===== src/rtl/sl3p_pkg.sv =====
// Shared constants for the sl3p receive link: lane word width and link-state encoding.
package sl3p_pkg;

   localparam int WORD_W = 66;

   localparam logic [1:0] LS_DOWN  = 2'd0;
   localparam logic [1:0] LS_TRAIN = 2'd1;
   localparam logic [1:0] LS_UP    = 2'd2;

   typedef enum logic [1:0] {
      ST_DOWN  = LS_DOWN,
      ST_TRAIN = LS_TRAIN,
      ST_UP    = LS_UP
   } link_state_t;

endpackage


===== src/rtl/sl3p_rx_link_mon_if.sv =====
// RX lane stream from the SerDes receive path and the qualified stream toward the core.
// Handshake: din_valid qualifies din, din_fix and din_fail in the same cycle; there is no
// ready, the producer never stalls. dout_valid likewise qualifies dout with no backpressure.
// word_lock and deskew_locked are levels, sampled every cycle.
interface sl3p_rx_link_mon_if #(
   parameter int LANES = 2
);
   logic [LANES*sl3p_pkg::WORD_W-1:0] din;
   logic                              din_valid;
   logic [LANES-1:0]                  din_fix;
   logic [LANES-1:0]                  din_fail;
   logic [LANES-1:0]                  word_lock;
   logic                              deskew_locked;
   logic [LANES*sl3p_pkg::WORD_W-1:0] dout;
   logic                              dout_valid;

   modport slave (
      input  din, din_valid, din_fix, din_fail, word_lock, deskew_locked,
      output dout, dout_valid
   );

   modport master (
      output din, din_valid, din_fix, din_fail, word_lock, deskew_locked,
      input  dout, dout_valid
   );
endinterface


===== src/rtl/sl3p_sat_cntr.sv =====
// Saturating up-counter with synchronous clear that wins over an increment.
module sl3p_sat_cntr #(
   parameter int WIDTH = 32
) (
   input  logic             clk,
   input  logic             arst_n,
   input  logic             clr,
   input  logic             inc,
   output logic [WIDTH-1:0] count
);
   logic [WIDTH-1:0] r_count;

   // Count events, stick at all-ones, clear takes priority.
   always_ff @(posedge clk or negedge arst_n) begin
      if (!arst_n)                    r_count <= '0;
      else if (clr)                   r_count <= '0;
      else if (inc && (r_count != '1)) r_count <= r_count + WIDTH'(1);
   end

   assign count = r_count;
endmodule


===== src/rtl/sl3p_rx_link_mon.sv =====
// RX link qualification: DOWN/TRAIN/UP state machine, gated one-cycle datapath,
// per-lane ECC statistics and link-drop counter.
module sl3p_rx_link_mon
   import sl3p_pkg::*;
#(
   parameter int LANES       = 2,
   parameter int UP_WORDS    = 1024,
   parameter int WIN_BITS    = 16,
   parameter int FAIL_THRESH = 4,
   parameter int CNT_WIDTH   = 32
) (
   input  logic                       clk,
   input  logic                       arst_n,
   sl3p_rx_link_mon_if.slave          rx,
   input  logic                       clr_counters,
   output logic                       link_up,
   output logic [1:0]                 link_state,
   output logic [LANES*CNT_WIDTH-1:0] fix_cnt,
   output logic [LANES*CNT_WIDTH-1:0] fail_cnt,
   output logic [15:0]                drop_cnt
);
   localparam int TRAIN_W = $clog2(UP_WORDS + 1);
   localparam int FW      = WIN_BITS + 1;
   localparam logic [TRAIN_W-1:0] TRAIN_LAST = TRAIN_W'(UP_WORDS - 1);
   localparam logic [FW-1:0]      THRESH     = FW'(FAIL_THRESH);

   link_state_t                 r_state;
   logic                        r_link_up;
   logic [TRAIN_W-1:0]          r_train_cnt;
   logic [WIN_BITS-1:0]         r_win_cnt;
   logic [FW-1:0]               r_win_fail;
   logic [LANES*WORD_W-1:0]     r_dout;
   logic                        r_dout_valid;

   logic                        w_locked;
   logic                        w_any_fail;
   logic                        w_wrap;
   logic [FW-1:0]               w_fail_next;
   logic                        w_drop;

   assign w_locked    = (&rx.word_lock) & rx.deskew_locked;
   assign w_any_fail  = rx.din_valid & (|rx.din_fail);
   // The word that rolls the window counter over opens the next window.
   assign w_wrap      = rx.din_valid & (&r_win_cnt);
   assign w_fail_next = w_wrap ? {{(FW-1){1'b0}}, w_any_fail}
                               : r_win_fail + FW'(w_any_fail);
   // Lock loss and threshold in the same cycle are one drop.
   assign w_drop      = (r_state == ST_UP) & (~w_locked | (w_fail_next >= THRESH));

   // Link state machine with training and window error tracking.
   always_ff @(posedge clk or negedge arst_n) begin
      if (!arst_n) begin
         r_state     <= ST_DOWN;
         r_link_up   <= 1'b0;
         r_train_cnt <= '0;
         r_win_cnt   <= '0;
         r_win_fail  <= '0;
      end else begin
         case (r_state)
            ST_DOWN: begin
               r_train_cnt <= '0;
               if (w_locked) r_state <= ST_TRAIN;
            end
            ST_TRAIN: begin
               if (!w_locked) begin
                  r_state     <= ST_DOWN;
                  r_train_cnt <= '0;
               end else if (w_any_fail) begin
                  r_train_cnt <= '0;
               end else if (rx.din_valid) begin
                  if (r_train_cnt == TRAIN_LAST) begin
                     r_state     <= ST_UP;
                     r_link_up   <= 1'b1;
                     r_train_cnt <= '0;
                     r_win_cnt   <= '0;
                     r_win_fail  <= '0;
                  end else begin
                     r_train_cnt <= r_train_cnt + TRAIN_W'(1);
                  end
               end
            end
            ST_UP: begin
               if (w_drop) begin
                  r_state   <= ST_DOWN;
                  r_link_up <= 1'b0;
               end else if (rx.din_valid) begin
                  r_win_cnt  <= r_win_cnt + WIN_BITS'(1);
                  r_win_fail <= w_fail_next;
               end
            end
            default: begin
               r_state   <= ST_DOWN;
               r_link_up <= 1'b0;
            end
         endcase
      end
   end

   // One-cycle datapath; delivery is qualified by the state before this cycle's update.
   always_ff @(posedge clk or negedge arst_n) begin
      if (!arst_n) begin
         r_dout       <= '0;
         r_dout_valid <= 1'b0;
      end else begin
         r_dout       <= rx.din;
         r_dout_valid <= rx.din_valid & (r_state == ST_UP);
      end
   end

   assign rx.dout       = r_dout;
   assign rx.dout_valid = r_dout_valid;
   assign link_up       = r_link_up;
   assign link_state    = r_state;

   for (genvar i = 0; i < LANES; i++) begin : g_lane
      sl3p_sat_cntr #(.WIDTH(CNT_WIDTH)) u_fix (
         .clk    (clk),
         .arst_n (arst_n),
         .clr    (clr_counters),
         .inc    (rx.din_valid & rx.din_fix[i]),
         .count  (fix_cnt[i*CNT_WIDTH +: CNT_WIDTH])
      );
      sl3p_sat_cntr #(.WIDTH(CNT_WIDTH)) u_fail (
         .clk    (clk),
         .arst_n (arst_n),
         .clr    (clr_counters),
         .inc    (rx.din_valid & rx.din_fail[i]),
         .count  (fail_cnt[i*CNT_WIDTH +: CNT_WIDTH])
      );
   end

   sl3p_sat_cntr #(.WIDTH(16)) u_drop (
      .clk    (clk),
      .arst_n (arst_n),
      .clr    (clr_counters),
      .inc    (w_drop),
      .count  (drop_cnt)
   );
endmodule


===== src/flat_wrapper.sv =====
// flat-port wrapper written by rule: the top's interface ports become plain ports
module sl3p_rx_link_mon_flat import sl3p_pkg::*;
#(
   parameter int LANES       = 2,
   parameter int UP_WORDS    = 1024,
   parameter int WIN_BITS    = 16,
   parameter int FAIL_THRESH = 4,
   parameter int CNT_WIDTH   = 32
)
  (clk, arst_n, clr_counters, link_up, link_state, fix_cnt, fail_cnt, drop_cnt, rx_din, rx_din_valid, rx_din_fix, rx_din_fail, rx_word_lock, rx_deskew_locked, rx_dout, rx_dout_valid);
  sl3p_rx_link_mon_if #(.LANES(LANES)) rx_i ();
  input  logic clk;
  input  logic arst_n;
  input  logic clr_counters;
  output logic link_up;
  output logic [1:0] link_state;
  output logic [LANES*CNT_WIDTH-1:0] fix_cnt;
  output logic [LANES*CNT_WIDTH-1:0] fail_cnt;
  output logic [15:0] drop_cnt;
  input wire logic [$bits(rx_i.din)-1:0] rx_din;
  input wire logic [$bits(rx_i.din_valid)-1:0] rx_din_valid;
  input wire logic [$bits(rx_i.din_fix)-1:0] rx_din_fix;
  input wire logic [$bits(rx_i.din_fail)-1:0] rx_din_fail;
  input wire logic [$bits(rx_i.word_lock)-1:0] rx_word_lock;
  input wire logic [$bits(rx_i.deskew_locked)-1:0] rx_deskew_locked;
  output wire logic [$bits(rx_i.dout)-1:0] rx_dout;
  output wire logic [$bits(rx_i.dout_valid)-1:0] rx_dout_valid;
  assign rx_i.din = rx_din;
  assign rx_i.din_valid = rx_din_valid;
  assign rx_i.din_fix = rx_din_fix;
  assign rx_i.din_fail = rx_din_fail;
  assign rx_i.word_lock = rx_word_lock;
  assign rx_i.deskew_locked = rx_deskew_locked;
  assign rx_dout = rx_i.dout;
  assign rx_dout_valid = rx_i.dout_valid;
  sl3p_rx_link_mon #(.LANES(LANES), .UP_WORDS(UP_WORDS), .WIN_BITS(WIN_BITS), .FAIL_THRESH(FAIL_THRESH), .CNT_WIDTH(CNT_WIDTH)) u_core (.clk(clk), .arst_n(arst_n), .rx(rx_i), .clr_counters(clr_counters), .link_up(link_up), .link_state(link_state), .fix_cnt(fix_cnt), .fail_cnt(fail_cnt), .drop_cnt(drop_cnt));
endmodule

===== config.mk =====
export PLATFORM = ihp-sg13g2
export DESIGN_NAME = sl3p_rx_link_mon_flat
export DESIGN_NICKNAME = d
export VERILOG_FILES = /design/src/rtl/sl3p_pkg.sv /design/src/rtl/sl3p_rx_link_mon_if.sv /design/src/rtl/sl3p_sat_cntr.sv /design/src/rtl/sl3p_rx_link_mon.sv /design/src/flat_wrapper.sv
export SDC_FILE = /design/constraint.sdc
export NUM_CORES = 1
export LEC_CHECK = 0
export ABC_AREA = 1
export BUFFER_PORTS_ARGS = -buffer_cell sg13g2_buf_4
export CORE_MARGIN = 20
export CORE_UTILIZATION = 57
export DETAILED_ROUTE_END_ITERATION = 12
export PLACE_DENSITY = 0.88
export REMOVE_ABC_BUFFERS = 1
export SETUP_SLACK_MARGIN = 0.15
export SLEW_MARGIN = 20
export SYNTH_ARGS = -nofsm -noshare
export SYNTH_HDL_FRONTEND = slang
export SYNTH_SLANG_ARGS = --single-unit
export TNS_END_PERCENT = 100

===== constraint.sdc =====
create_clock -name clk -period 6.7 [get_ports clk]
set_input_delay 0.67 -clock clk [delete_from_list [all_inputs] [get_ports clk]]
set_output_delay 0.67 -clock clk [all_outputs]
set_load 0.1 [all_outputs]

# Word level (Yosys, flattened, before mapping)
# Index checks and enable logic that the tools add are counted.
dict set report totals {
  regBits 324
  input_bits 143
  out_inout_bits 280
  wordCells 116
}
dict set report op_classes {
  reduce_logical 20
  bitwise_logic 12
  n_eq_ne 20
  n_lt_le_gt_ge 1
  addsub 8
  muxes 43
}
# cell count
set op_table {}
lappend op_table {{2-to-1 mux 32 bit} 8}
lappend op_table {{adder 32 x 1 -> 32 bit, second input constant} 4}
lappend op_table {{2-to-1 mux 16 bit} 8}
lappend op_table {{inequality test 32 bit, second input constant} 4}
lappend op_table {{2-to-1 mux 17 bit} 7}
lappend op_table {{2-to-1 mux 11 bit} 4}
lappend op_table {{case mux 17 bit (2 select lines)} 1}
lappend op_table {{adder 16 x 1 -> 16 bit, second input constant} 2}
lappend op_table {{case mux 16 bit (2 select lines)} 1}
lappend op_table {{case mux 11 bit (2 select lines)} 1}
lappend op_table {{adder 17 x 1 -> 17 bit} 1}
lappend op_table {{greater-or-equal comparator 17 x 3 -> 1 bit, second input constant} 1}
lappend op_table {{inequality test 16 bit, second input constant} 1}
lappend op_table {{AND reduction 16 bit} 1}
lappend op_table {{nonzero test 2 bit} 7}
lappend op_table {{2-to-1 mux 2 bit} 6}
lappend op_table {{adder 11 x 1 -> 11 bit, second input constant} 1}
lappend op_table {{== test 11 x 10 -> 1 bit, second input constant} 1}
lappend op_table {{inequality test 2 bit, second input constant} 5}
lappend op_table {{AND 1 bit} 9}
lappend op_table {{inequality test 3 bit, second input constant} 3}
lappend op_table {{AND reduction 7 bit} 1}
lappend op_table {{inequality test 2 x 1 -> 1 bit, second input constant} 3}
lappend op_table {{case mux 2 bit (3 select lines)} 1}
lappend op_table {{other kinds (13)} 23}

# Longest topological paths before layout
# Gate-level depths: netlist (run 1).
dict set report depth {
  word_depth 10
  ltp_mapped 27
  ltp_nobuf 25
}

# By module
# From an unflattened synthesis (run 1), not the netlist that was laid out.
dict set report unflattened {
  hier_cells 1646
  area_unflattened_um2 26648.1
}
# mod cells_per_inst area_each_um2 seq_area_each_um2 instances
set modules_own_cells {}
lappend modules_own_cells {{sl3p_sat_cntr at u_core.g_lane[0].u_fail ...} 259 3389.3 1567.6 4}
lappend modules_own_cells {sl3p_rx_link_mon 481 11398.1 8818.0 1}
lappend modules_own_cells {{sl3p_sat_cntr at u_core.u_drop} 129 1692.8 783.8 1}

# Worst setup path before layout (run 1)
# Ideal clock, no wire load.
dict set report synth_timing {
  path_type {in2reg}
  from {input port rx_din_valid}
  to {register u_core.u_drop.r_count[10] (netlist: u_core.u_drop.count[10])}
  t_required_ns 6.580
  cell_stages 23
  setup_time_ns 0.120
  t_arrival_ns 2.710
  n_path_buf 4
  slack_ns 3.869
  path_cell_list {buf_8 -> nand2_2 -> nand2_2 -> nand3_1 -> nor3_2 -> and2_2 -> nand3_1 -> nor3_2 -> nand4_1 -> nor2_2 -> nand3_1 -> inv_2 -> nand2_2 -> nand2_1 -> nand3_1 -> nand3_1 -> buf_4 -> nand3_1 -> buf_8 -> nand2_2 -> buf_8 -> nand2_2 -> nand2_2}
}
dict set report synth_between {
  elab_chain_cells 8
  word_cells_on_any_way 9
  cone_classes {1 x add/sub; 1 x order compare; 1 x mux; 4 x bitwise; 2 x reduce/logical}
}
# item line_no
set synth_lines {}
lappend synth_lines {{start: declaration} flat_wrapper.sv:21} ;# input wire logic [$bits(rx_i.din_valid)-1:0] rx_din_valid;
lappend synth_lines {{AND 1 bit} sl3p_rx_link_mon.sv:42} ;# assign w_any_fail = rx.din_valid & (|rx.din_fail);
lappend synth_lines {{adder 17 x 1 -> 17 bit} sl3p_rx_link_mon.sv:46} ;# : r_win_fail + FW'(w_any_fail);
lappend synth_lines {{2-to-1 mux 17 bit (*)} sl3p_rx_link_mon.sv:45} ;# assign w_fail_next = w_wrap ? {{(FW-1){1'b0}}, w_any_fail}
lappend synth_lines {{greater-or-equal comparator 17 x 3 -> 1 bit (*)} sl3p_rx_link_mon.sv:48} ;# assign w_drop = (r_state == ST_UP) & (~w_locked | (w_fail_next >= THRESH));
lappend synth_lines {{bitwise OR 1 bit (*)} sl3p_rx_link_mon.sv:48}
lappend synth_lines {{AND 1 bit (*)} sl3p_rx_link_mon.sv:48}
lappend synth_lines {{logical AND 1 bit (*)} sl3p_sat_cntr.sv:17} ;# else if (inc && (r_count != '1)) r_count <= r_count + WIDTH'(1);
lappend synth_lines {{nonzero test 2 bit (no source line) (*)} -}
lappend synth_lines {{end signal: assignment} sl3p_sat_cntr.sv:17}
lappend synth_lines {{end: declaration} sl3p_sat_cntr.sv:11} ;# logic [WIDTH-1:0] r_count;
# Every way passes the cells marked *; elsewhere a longest branch is shown, timed or not.
# A chain may end at the register's enable or synchronous reset.

# Worst setup path in the final report (run 1)
# Same ends and word-level chain as after synthesis.

==> results of run 1 <==
metal layers:
metal	part of all wire	global-route usage	vias up
Metal3	0.40	0.188	473
Metal2	0.56	0.380	6022
Metal5	0	0	-
Metal1	-	-	5937
Metal4	0.049	0.00650	0
final timing paths:
path                                                  start                                to  slack (ns)  cells past startpoint
max in group asynchronous                            arst_n  u_core.g_lane[1].u_fix.count[30]        4.53                      7
min reg2reg                          u_core.r_train_cnt[10]            u_core.r_train_cnt[10]        0.27                      1
max reg2reg                u_core.g_lane[0].u_fail.count[0]  u_core.g_lane[0].u_fail.count[9]        3.46                     18
min                                  u_core.r_train_cnt[10]            u_core.r_train_cnt[10]        0.27                      1
max                                            rx_din_valid           u_core.u_drop.count[10]        3.44                     22
min in group asynchronous                            arst_n                u_core.rx.dout[91]        0.57                      1
logic make-up after synthesis:
kind of cell / Yosys count / share of synthesized area
and+or+nand+nor: 785 / 0.265
DFF: 324 / 0.637
buffers and inverters: 196 / 0.0521
AOI/OAI and AO/OA: 97 / 0.0361
xor gates and xnor gates: 16 / 0.00933
power groups by stage:
stage | clock [mW] | sequential, mW | combinational (mW)
floorplan | 0 | 2.90 | 0.0758
global placement | 0 | 2.74 | 0.409
detailed placement | 0 | 2.74 | 0.418
CTS | 1.72 | 2.72 | 0.423
global route | 1.79 | 2.73 | 0.444
finish | 1.72 | 2.72 | 0.423
cell usage after synthesis:
library cell / n / share of area
nand2_1: 182 / 0.053
nor3_2: 6 / 0.0039
nor2b_2: 1 / 0.00051
and2_1: 11 / 0.0040
inv_4: 1 / 0.00044
a22oi_1: 8 / 0.0035
buf_2: 5 / 0.0018
a21oi_1: 43 / 0.016
nand4_1: 31 / 0.014
buf_8: 5 / 0.0047
and2_2: 1 / 0.00044
nand2_2: 30 / 0.013
buf_1: 32 / 0.0093
o21ai_1: 45 / 0.016
or2_1: 1 / 0.00036
a21o_1: 1 / 0.00051
inv_1: 145 / 0.032
nand2b_1: 18 / 0.0066
nor3_1: 142 / 0.052
nand3_1: 98 / 0.036
nor2_1: 213 / 0.062
inv_2: 2 / 0.00058
xnor2_1: 15 / 0.0087
nand3b_1: 4 / 0.0020
nor2b_1: 39 / 0.014
and3_1: 2 / 0.0010
and4_1: 1 / 0.00058
nor2_2: 5 / 0.0022
dfrbpq_1: 324 / 0.64
buf_4: 6 / 0.0035
xor2_1: 1 / 0.00058
registers in the layout (all words and copies together), names as in the netlist, 2 cells and up:
register                    flops
u_core.g_lane.u_fail.count     64
u_core.r_train_cnt             11
u_core.r_win_cnt               16
u_core.g_lane.u_fix.count      64
u_core.rx.dout                132
u_core.link_state               2
u_core.r_win_fail              17
u_core.u_drop.count            16
worst max-delay path: stages:
cell and delay [ns]:
buf_4 0.10, nand2_2 0.07, nand2_2 0.08, nand3_1 0.21, nor3_2 0.17, and2_2 0.17, nand3_1 0.19, nor3_2 0.17
nand4_1 0.25, nor2_2 0.11, nand3_1 0.12, inv_2 0.07, nand2_2 0.05, nand2_1 0.04, nor2_1 0.04, nor2_1 0.05
nand3_1 0.19, nand3_1 0.12, buf_1 0.19, buf_1 0.19, nand3_1 0.14, nand2_2 0.06
final cells by class:
type / instances / area (sq um) / area share
Sequential cell: 324 / 15900 / 0.471
Multi-Input combinational cell: 898 / 7730 / 0.229
Timing Repair Buffer: 529 / 6900 / 0.205
Clock buffer: 57 / 2390 / 0.0709
Inverter: 148 / 815 / 0.0242
Clock inverter: 1 / 10.9 / 0.000323
==> reports/qor.log, run 1 <==
[status] outcome finished, final reports clean
[global_route] global route total overflow 0
[synthesis] syn_area_per_cell 17.6 sq um
[timing] min setup slack post-route 3.44 ns
[place] cell area after placement 31,300 sq um
[global_route] maximum number of pins on one net before global-route repair 9
[cells_and_area] Total Nets Final 2,094
[routing] Metal3 routed WL 26,400 microns
[timing] accumulated negative setup slack 0 ns
[routing] Detail Route Antenna Nets 0
[timing] maximum frequency from static timing analysis 307 MHz
[clock_tree] total setup buffers inserted after CTS 0
[clock_tree] PostCTS Resize Cnt 0
[timing] clock skew after layout 0.0127 ns
[timing] count of final max-slew check failures 0
[setup_path] Required @ worst endpoint 6.89 ns
[pwr] Sw Pwr 908 uW
[global_route] antenna violations before repair 0
[global_route] wire length of the first global-routing pass 97,000 microns
[die] tapcell count 0
[synthesis] Synth Warn # 1
[setup_path] Max FO, Critical Path 8
[routing] post-detailed-routing wire length 66,800 microns
[run] reported max-cap violation count 0
[cells_and_area] post-route non-filler standard cell count 1,957
[cells_and_area] leading cell type in the layout, fill and taps excluded buf_4
[die] Initial Utilization 0.584
[routing] iteration count of the initial detailed-routing pass 4
[timing] number of max-fanout violations in the final report 0
[timing] Min Hold Slack 0.275 ns
[routing] initial DRC count 843
[synthesis] Mapped Area 24,900 sq um
[die] overall die area 62,000 sq um
[synthesis] gate count after technology mapping 1,418
[pwr] Int Power 3.96 mW
[pwr] share of power burned in the clock network 0.353
[synthesis] distinct cell type count after synthesis 31
[synthesis] FF+latch count, synth 324
[clock_tree] Longest Clk Path Bufs 3
[cells_and_area] share of final-layout standard cells stronger than drive strength 1 0.269
[timing] final critical-path required period 3.26 ns
[setup_path] arrival time at the worst endpoint 3.45 ns
[routing] per-cell via count in the routed design 6.35
[routing] post-detailed-route wirelength per cell 34.1 microns
[place] Final GP Congestion 0.632
[place] minimum setup slack after placement 3.20 ns
[place] number of placed instances with taps included 1,899
[routing] DRC viols 0
[clock_tree] clock tree root buffer cell buf_8
[die] die boundary height 249 microns
[clock_tree] cts bufs inserted 50
[cells_and_area] number of inserted filler cells in the final layout 1,482
[setup_path] Critical Setup Path Class in2reg
[global_route] total global routing track utilization 0.138
[timing] Slew HR 0.823
[cells_and_area] commonest cells after routing, fill and taps aside 422 x buf_4, 324 x dfrbpq_1, 213 x nor2_1, 182 x nand2_1, 145 x inv_1
[timing] fin crit share 0.487
[routing] Metal2 wire length 37,100 microns
[clock_tree] register clock-pin slew on the reported worst setup and hold paths 0.03 ns
[pwr] Power, Total 4.87 mW
[clock_tree] clock tree from TritonCTS built
[timing] endpoints failing hold 0
[pwr] reported leakage power 883 nW
[hold_path] Hold Crit Class reg2reg
[cells_and_area] number of antenna cells inserted 0
[cells_and_area] cell area after layout 33,700 sq um
[clock_tree] TritonCTS sink count 324
[clock_tree] later-pin clock latency in the skew report 0.32 ns
[routing] length of routed Metal4 wiring 3250 microns
[die] DIE WIDTH 249 microns
[cells_and_area] layout overhead on the synthesized area 35.4%
[die] floorplan core area 42,600 sq um
[place] post-detail-place hpwl 49,400 microns
[die] number of I/O pins 423
[place] quantity of I/O buffers inserted on ports 422
[cells_and_area] post-layout util 0.791
[die] Placement Rows 54
[global_route] vias in the first global route 11,970
[setup_path] Worst Setup Start Kind input pin
[timing] RSZ-0062 raised after global routing false
[pwr] portion of total power attributed to combinational logic 0.087
[timing] final setup vio count 0
[clock_tree] hold buffer count at cts 0
[pwr] power per unit of standard cell area 144 nW/um^2
[pwr] Peak VDD IR 0.00530 V
[routing] routed vias 12,432
[timing] Least-Margin Pin Slew 0.444 ns
[pwr] Switching Share 0.187
[synthesis] fraction of the yosys area taken by sequential cells 0.637
[setup_path] type of element capturing the critical path flip-flop
[pwr] sequential share of power 0.560
[clock_tree] htree depth 3
Note: power is estimated with default switching activity, not from simulation.
==> run 2: changes to the inputs <==
--- a/config.mk
+++ b/config.mk
@@ -8,9 +8,9 @@
 export ABC_AREA = 1
 export BUFFER_PORTS_ARGS = -buffer_cell sg13g2_buf_4
 export CORE_MARGIN = 20
-export CORE_UTILIZATION = 57
+export CORE_UTILIZATION = 47
 export DETAILED_ROUTE_END_ITERATION = 12
-export PLACE_DENSITY = 0.88
+export PLACE_DENSITY = 0.77
 export REMOVE_ABC_BUFFERS = 1
 export SETUP_SLACK_MARGIN = 0.15
 export SLEW_MARGIN = 20
==> constraint.sdc (replaced) <==
create_clock -name clk -period 2.65 [get_ports clk]
set_input_delay 0.265 -clock clk [delete_from_list [all_inputs] [get_ports clk]]
set_output_delay 0.265 -clock clk [all_outputs]
set_load 0.1 [all_outputs]
==> run 2 against run 1 <==
Net effect: the run now ends with setup timing unresolved; setup slack worse by 3.6 ns; final cell count is 11% higher; final area is 9.2% higher; sequential cell count stayed put; critical endpoint is now u_core.u_drop.count[4]; largest cell class unchanged.
==> reports/qor.log, run 2 (same netlist as run 1, synthesis figures left out) <==
[pwr] Power, Total 12.5 mW [+160%]
[clock_tree] later-pin clock latency in the skew report 0.32 ns [about the same]
[hold_path] worst min-delay path startpoint rx_din[70]
[setup_path] arrival time at the worst endpoint 2.97 ns [-0.48 ns]
[routing] length of routed Metal4 wiring 3100 microns [-4.7%]
[setup_path] Crit Reg-Reg Startpoint u_core.u_drop.count[0]
[timing] final setup vio count 14 [+14]
[die] die boundary height 270 microns [+8.5%]
[pwr] power per unit of standard cell area 339 nW/um^2 [+130%]
[setup_path] cell with the most instances on the worst path nand2_1
[routing] Metal2 wire length 40,500 microns [+9.1%]
[place] post-detail-place hpwl 48,000 microns [-3.0%]
[cells_and_area] leading cell type in the layout, fill and taps excluded buf_4
[timing] clock skew after layout 0.0121 ns [-0.000550 ns]
[die] number of I/O pins 423 [unchanged]
[place] quantity of I/O buffers inserted on ports 422 [unchanged]
[setup_path] Worst path max stage delay 0.23 ns [-0.02 ns]
[clock_tree] TritonCTS sink count 324 [unchanged]
[status] outcome finished with violations
[routing] DRC viols 0 [unchanged]
[routing] Metal3 routed WL 26,700 microns [+1.2%]
[global_route] wire length of the first global-routing pass 89,800 microns [-7.4%]
[die] Placement Rows 60 [+11%]
[routing] routed vias 12,925 [+4.0%]
[timing] count of final max-slew check failures 0 [unchanged]
[timing] RSZ-0062 raised after global routing true
[timing] Least-Margin Pin Slew 0.347 ns [-0.0975 ns]
[routing] iteration count of the initial detailed-routing pass 5 [+1]
[setup_path] Required @ worst endpoint 2.84 ns [-4.05 ns]
[timing] Slew HR 0.862 [+0.0389]
[cells_and_area] post-route non-filler standard cell count 2,163 [+11%]
[routing] Detail Route Antenna Nets 0 [unchanged]
[pwr] portion of total power attributed to combinational logic 0.097 [+0.010]
[cells_and_area] footprint of the multi-input gates 8010 sq um [+3.6%]
[hold_path] hold depth 1 [unchanged]
[pwr] sequential share of power 0.552 [-0.008]
[clock_tree] clock tree root buffer cell buf_8
[cells_and_area] flip-flop and latch area 15,900 sq um [about the same]
[cells_and_area] post-layout util 0.706 [-0.0849]
[cells_and_area] number of flip-flops in the largest register 132 [unchanged]
[place] Final GP Congestion 0.626 [-0.85%]
[routing] initial DRC count 820 [-2.7%]
[global_route] total global routing track utilization 0.107 [-0.0312]
[setup_path] number of cells on the worst reg-to-reg path 26 [+8]
[run] reported max-cap violation count 0 [unchanged]
[global_route] global route total overflow 0 [unchanged]
[timing] min setup slack post-route -0.126 ns [-3.57 ns]
[pwr] share of power burned in the clock network 0.351 [-0.002]
[hold_path] Hold Crit Class in2reg
[timing] Min Hold Slack 0.0367 ns [-0.238 ns]
[setup_path] Worst Setup Start Kind flip-flop
[setup_path] timing startpoint of the critical path u_core.u_drop.count[0]
[global_route] maximum number of pins on one net before global-route repair 9 [unchanged]
[die] Initial Utilization 0.478 [-0.107]
[cells_and_area] commonest cells after routing, fill and taps aside 426 x buf_4, 316 x dfrbpq_1, 203 x nor2_1, 164 x nand2_1, 159 x buf_1
[clock_tree] Longest Clk Path Bufs 3 [unchanged]
[cells_and_area] share of final-layout standard cells stronger than drive strength 1 0.291 [+0.0225]
[timing] maximum frequency from static timing analysis 360 MHz
[pwr] Sw Pwr 2.37 mW [+160%]
[hold_path] terminating pin of the worst hold path u_core.rx.dout[70]
[routing] top layer used by detailed routing Metal5
[global_route] vias in the first global route 11,636 [-2.8%]
[die] floorplan core area 52,100 sq um [+22%]
[routing] post-detailed-routing wire length 70,300 microns [+5.3%]
[setup_path] type of element capturing the critical path flip-flop
[timing] endpoints failing hold 0 [unchanged]
[die] overall die area 73,000 sq um [+18%]
[die] DIE WIDTH 270 microns [+8.5%]
[timing] final critical-path required period 2.78 ns
[timing] fin crit share 1.05
[timing] number of max-fanout violations in the final report 0 [unchanged]
[place] number of placed instances with taps included 1,920 [+1.1%]
[routing] post-detailed-route wirelength per cell 32.5 microns [-4.7%]
[pwr] Switching Share 0.190 [+0.00286]
[global_route] antenna violations before repair 0 [unchanged]
[cells_and_area] number of inserted filler cells in the final layout 2,109 [+42%]
[clock_tree] htree depth 3 [unchanged]
[routing] per-cell via count in the routed design 5.98 [-5.9%]
[clock_tree] clock tree from TritonCTS built
[setup_path] Critical Setup Path Class reg2reg
[pwr] Int Power 10.1 mW [+160%]
[cells_and_area] Total Nets Final 2,300 [+9.8%]
[clock_tree] cts bufs inserted 50 [unchanged]
[setup_path] worst r2r dst u_core.u_drop.count[4]
[setup_path] Max FO, Critical Path 8 [unchanged]
[setup_path] Slowest-stage cell, CP dfrbpq_2
[pwr] reported leakage power 1330 nW [+51%]
[die] tapcell count 0 [unchanged]
[cells_and_area] number of antenna cells inserted 0 [unchanged]
[cells_and_area] layout overhead on the synthesized area 47.9%
[setup_path] worst setup slack for register-to-register paths -0.13 ns [-3.59 ns]
[status] violations in the final reports setup timing
[pwr] Peak VDD IR 0.00566 V [+6.8%]
[clock_tree] register clock-pin slew on the reported worst setup and hold paths 0.03 ns [about the same]
run 2: cell types whose count changed in the layout (fill, tap and decap cells not counted), moves of 10 or more:
cell	previous run	this run
dlygate4sd3_1	0	116
buf_1	107	159
buf_2	0	23
nand2_1	182	164
nand2_2	30	48
nor3_1	142	124
nor3_2	6	24
buf_8	9	19
nor2_1	213	203
nor2_2	5	15
run 2: routing by layer:
metal | global-route usage | up-vias
Metal1 | - | 6367
Metal3 | 0.157 | 439
Metal5 | 0 | -
Metal4 | 0.00279 | 4
Metal2 | 0.281 | 6115
run 2: cell type report:
class,count,share of cell area
clock buffer,57,0.0649
inverter,148,0.0221
sequential,324,0.431
multi-input combinational,898,0.217
clock inverter,1,0.000296
timing repair buffer,735,0.264
run 2: worst max path at each step:
| stage | endpoint | slack (ns) | depth (start not counted) |
|---|---|---|---|
| final | u_core.u_drop.count[4] | -0.13 | 26 |
| after global routing | u_core.u_drop.count[12] | -0.40 | 25 |
| after CTS | u_core.g_lane[1].u_fail.count[19] | 0.15 | 18 |
| after detailed placement | u_core.g_lane[0].u_fail.count[1] | -0.18 | 18 |
| after global placement | u_core.g_lane[0].u_fail.count[6] | -0.003 | 18 |
| after floorplan | u_core.g_lane[0].u_fail.count[23] | -0.39 | 17 |
run 2: critical path: cells and delay by family, from the launching register on:
| family | cells | cell delay (ns) |
|---|---|---|
| buffers and inverters | 7 | 0.59 |
| DFF | 1 | 0.23 |
| and+or+nand+nor | 19 | 1.82 |
run 2: power by group through the flow:
stage / sequential [mW] / combinational (mW) / clock (mW)
after floorplan: 7.34 / 0.192 / 0
after global placement: 6.92 / 1.05 / 0
after detailed placement: 6.93 / 1.06 / 0
after CTS: 6.88 / 1.07 / 4.37
after global routing: 6.90 / 1.28 / 4.57
final: 6.89 / 1.21 / 4.38
run 2: what timing repair did:
action,in CTS,in global routing
endpoints found under the setup margin,130,173
hold buffers,0,116
pin swaps,15,61
hold endpoints to repair,0,116
setup buffers,26,43
gates resized for setup,18,78
run 2: stage by stage:
stage / cell area (sq um) / TNS (ns) / setup slack (ns)
floorplan: 24400 / -12.93 / -0.387
detailed placement: 31600 / -3.47 / -0.182
CTS: 34200 / 0 / 0.151
global route: 36800 / -5.77 / -0.397
global placement: 31600 / -0.00347 / -0.00281
finish: 36800 / -1.12 / -0.126
==> run 3: changes to the inputs <==
--- a/config.mk
+++ b/config.mk
@@ -13,6 +13,7 @@
 export PLACE_DENSITY = 0.77
 export REMOVE_ABC_BUFFERS = 1
 export SETUP_SLACK_MARGIN = 0.15
+export SKIP_LAST_GASP = 1
 export SLEW_MARGIN = 20
 export SYNTH_ARGS = -nofsm -noshare
 export SYNTH_HDL_FRONTEND = slang
==> run 3 against run 2 <==
Net effect: final cell count did not move; die area did not move; first-iteration DRC count rose by 2.0%; non-clock buffer count did not move; combinational power barely moved; global-route usage did not move; clock power barely moved; setup slack got worse by 0.017 ns; the flow still finishes with violations (setup timing); register-to-register slack got worse by 0.02 ns; critical path depth fell by 1; clock-buffer cell count did not move; largest cell class unchanged; clock skew barely moved.
==> reports/qor.log, run 3 (same netlist as run 1, synthesis figures left out) <==
[status] outcome finished with violations
[status] violations in the final reports setup timing
[place] cell area after placement 31,600 sq um [unchanged]
[routing] per-cell via count in the routed design 5.94 [-0.62%]
[run] reported max-cap violation count 0 [unchanged]
[hold_path] worst min-delay path startpoint rx_din[70]
[routing] post-detailed-route wirelength per cell 32.4 microns [-0.21%]
[pwr] Power, Total 12.5 mW [about the same]
[routing] top layer used by detailed routing Metal5
[routing] Detail Route Antenna Nets 0 [unchanged]
[setup_path] Worst Setup Start Kind flip-flop
[timing] Least-Margin Pin Slew 0.343 ns [-0.00346 ns]
[timing] clock skew after layout 0.0121 ns [-0.0000509 ns]
[die] tapcell count 0 [unchanged]
[timing] min setup slack post-route -0.143 ns [-0.0166 ns]
[die] Placement Rows 60 [unchanged]
[cells_and_area] post-layout util 0.706 [about the same]
[routing] Metal3 routed WL 26,600 microns [-0.31%]
[place] quantity of I/O buffers inserted on ports 422 [unchanged]
[global_route] vias in the first global route 11,636 [unchanged]
[timing] fin crit share 1.05 [+0.00627]
[timing] endpoints failing hold 0 [unchanged]
[cells_and_area] number of inserted filler cells in the final layout 2,112 [+0.14%]
[timing] count of final max-slew check failures 0 [unchanged]
[die] DIE WIDTH 270 microns [unchanged]
[cells_and_area] leading cell type in the layout, fill and taps excluded buf_4
[timing] accumulated negative setup slack -1.35 ns [-0.229 ns]
[timing] final setup vio count 15 [+1]
[global_route] antenna violations before repair 0 [unchanged]
[routing] length of routed Metal4 wiring 2740 microns [-12%]
[setup_path] Max FO, Critical Path 6 [-2]
[die] overall die area 73,000 sq um [unchanged]
[cells_and_area] footprint of the multi-input gates 8010 sq um [unchanged]
[die] die boundary height 270 microns [unchanged]
[setup_path] Crit Reg-Reg Startpoint u_core.u_drop.count[0]
[clock_tree] register clock-pin slew on the reported worst setup and hold paths 0.03 ns [about the same]
[place] post-detail-place hpwl 48,000 microns [unchanged]
[setup_path] arrival time at the worst endpoint 2.99 ns [+0.02 ns]
[timing] maximum frequency from static timing analysis 358 MHz [-0.59%]
[global_route] wire length of the first global-routing pass 89,800 microns [unchanged]
[pwr] power per unit of standard cell area 339 nW/um^2 [about the same]
[global_route] total global routing track utilization 0.107 [unchanged]
[die] Initial Utilization 0.478 [unchanged]
[setup_path] timing startpoint of the critical path u_core.u_drop.count[0]
[cells_and_area] flip-flop and latch area 15,900 sq um [about the same]
[cells_and_area] cell area after layout 36,800 sq um [about the same]
[cells_and_area] commonest cells after routing, fill and taps aside 426 x buf_4, 317 x dfrbpq_1, 203 x nor2_1, 164 x nand2_1, 159 x buf_1
[clock_tree] later-pin clock latency in the skew report 0.32 ns [about the same]
[routing] initial DRC count 836 [+2.0%]
[hold_path] Hold Crit Class in2reg
[routing] DRC viols 0 [unchanged]
[timing] Slew HR 0.863 [+0.00138]
[clock_tree] clock tree root buffer cell buf_8
[routing] routed vias 12,845 [-0.62%]
[clock_tree] cts bufs inserted 50 [unchanged]
[setup_path] Critical Setup Path Class reg2reg
[cells_and_area] number of antenna cells inserted 0 [unchanged]
[pwr] reported leakage power 1330 nW [about the same]
[die] floorplan core area 52,100 sq um [unchanged]
[die] number of I/O pins 423 [unchanged]
[global_route] maximum number of pins on one net before global-route repair 9 [unchanged]
[routing] iteration count of the initial detailed-routing pass 5 [unchanged]
[global_route] global route total overflow 0 [unchanged]
[routing] post-detailed-routing wire length 70,200 microns [-0.21%]
[timing] number of max-fanout violations in the final report 0 [unchanged]
[timing] final critical-path required period 2.79 ns [+0.0166 ns]
[timing] RSZ-0062 raised after global routing true
[setup_path] Required @ worst endpoint 2.85 ns [about the same]
[cells_and_area] number of flip-flops in the largest register 132 [unchanged]
[clock_tree] TritonCTS sink count 324 [unchanged]
[routing] Metal2 wire length 40,800 microns [+0.72%]
[clock_tree] clock tree from TritonCTS built
[setup_path] type of element capturing the critical path flip-flop
[cells_and_area] layout overhead on the synthesized area 47.9% [about the same]
[cells_and_area] Total Nets Final 2,300 [unchanged]
[clock_tree] Longest Clk Path Bufs 3 [unchanged]
[pwr] Peak VDD IR 0.00568 V [+0.33%]
[cells_and_area] share of final-layout standard cells stronger than drive strength 1 0.291 [-0.000462]
[clock_tree] htree depth 3 [unchanged]
[place] Final GP Congestion 0.626 [unchanged]
-- run 3: worst paths after layout --
check | endpoint | slack (ns) | depth (start not counted)
setup / recovery | u_core.u_drop.count[6] | -0.14 | 25
hold / removal | u_core.rx.dout[70] | 0.04 | 1
max in group asynchronous | u_core.g_lane[0].u_fail.count[23] | 1.52 | 5
min in group asynchronous | u_core.rx.dout[97] | 0.30 | 2
hold reg to reg | u_core.r_train_cnt[10] | 0.27 | 1
setup reg to reg | u_core.u_drop.count[6] | -0.14 | 25
-- run 3: what timing repair did --
item / CTS / global route
pin swaps: 15 / 61
endpoints found under the setup margin: 130 / 173
hold buffers: 0 / 116
resized for setup: 18 / 77
hold endpoints to repair: 0 / 116
setup buffers: 26 / 43
-- run 3: metal layers --
| metal | GRT usage | up-vias |
|---|---|---|
| Metal5 | 0 | - |
| Metal4 | 0.00279 | 4 |
| Metal3 | 0.157 | 399 |
| Metal1 | - | 6368 |
| Metal2 | 0.281 | 6074 |
-- run 3: worst max-delay path, stage by stage (launching register included) --
cell      delay, ns
dfrbpq_2       0.23
nand2_1        0.06
inv_1          0.06
nand2_1        0.05
inv_1          0.07
nand2_1        0.06
inv_1          0.08
nand2_1        0.08
inv_1          0.10
nand2_1        0.08
inv_1          0.08
nand2_1        0.09
inv_1          0.08
nand2_1        0.10
nor2b_2        0.11
nand2_1        0.12
nor2b_1        0.19
nand2_1        0.15
nor2b_2        0.10
nand2_1        0.10
nor2b_2        0.10
nand2_1        0.09
nand3_1        0.11
buf_2          0.15
nand3_1        0.15
nand2_2        0.06
-- run 3: cell type report --
| class | count | share of cell area |
|---|---|---|
| Multi-Input combinational cell | 898 | 0.217 |
| Clock buffer | 57 | 0.0649 |
| Timing Repair Buffer | 735 | 0.264 |
| Inverter | 148 | 0.0221 |
| Clock inverter | 1 | 0.000296 |
| Sequential cell | 324 | 0.431 |
-- run 3: stage by stage --
| step | setup slack (ns) | cells | hold WS (ns) |
|---|---|---|---|
| after global placement | -0.00281 | 1920 | 0.269 |
| after floorplan | -0.387 | 1370 | 0.258 |
| after global routing | -0.397 | 2163 | -0.00150 |
| final | -0.143 | 2163 | 0.0369 |
| after CTS | 0.151 | 2004 | 0.00172 |
| after detailed placement | -0.182 | 1920 | 0.270 |
-- run 3: power by group --
part	switching [mW]	total, mW	internal (mW)
sequential	0.0768	6.89	6.81
clock	1.51	4.38	2.87
combinational	0.774	1.21	0.437
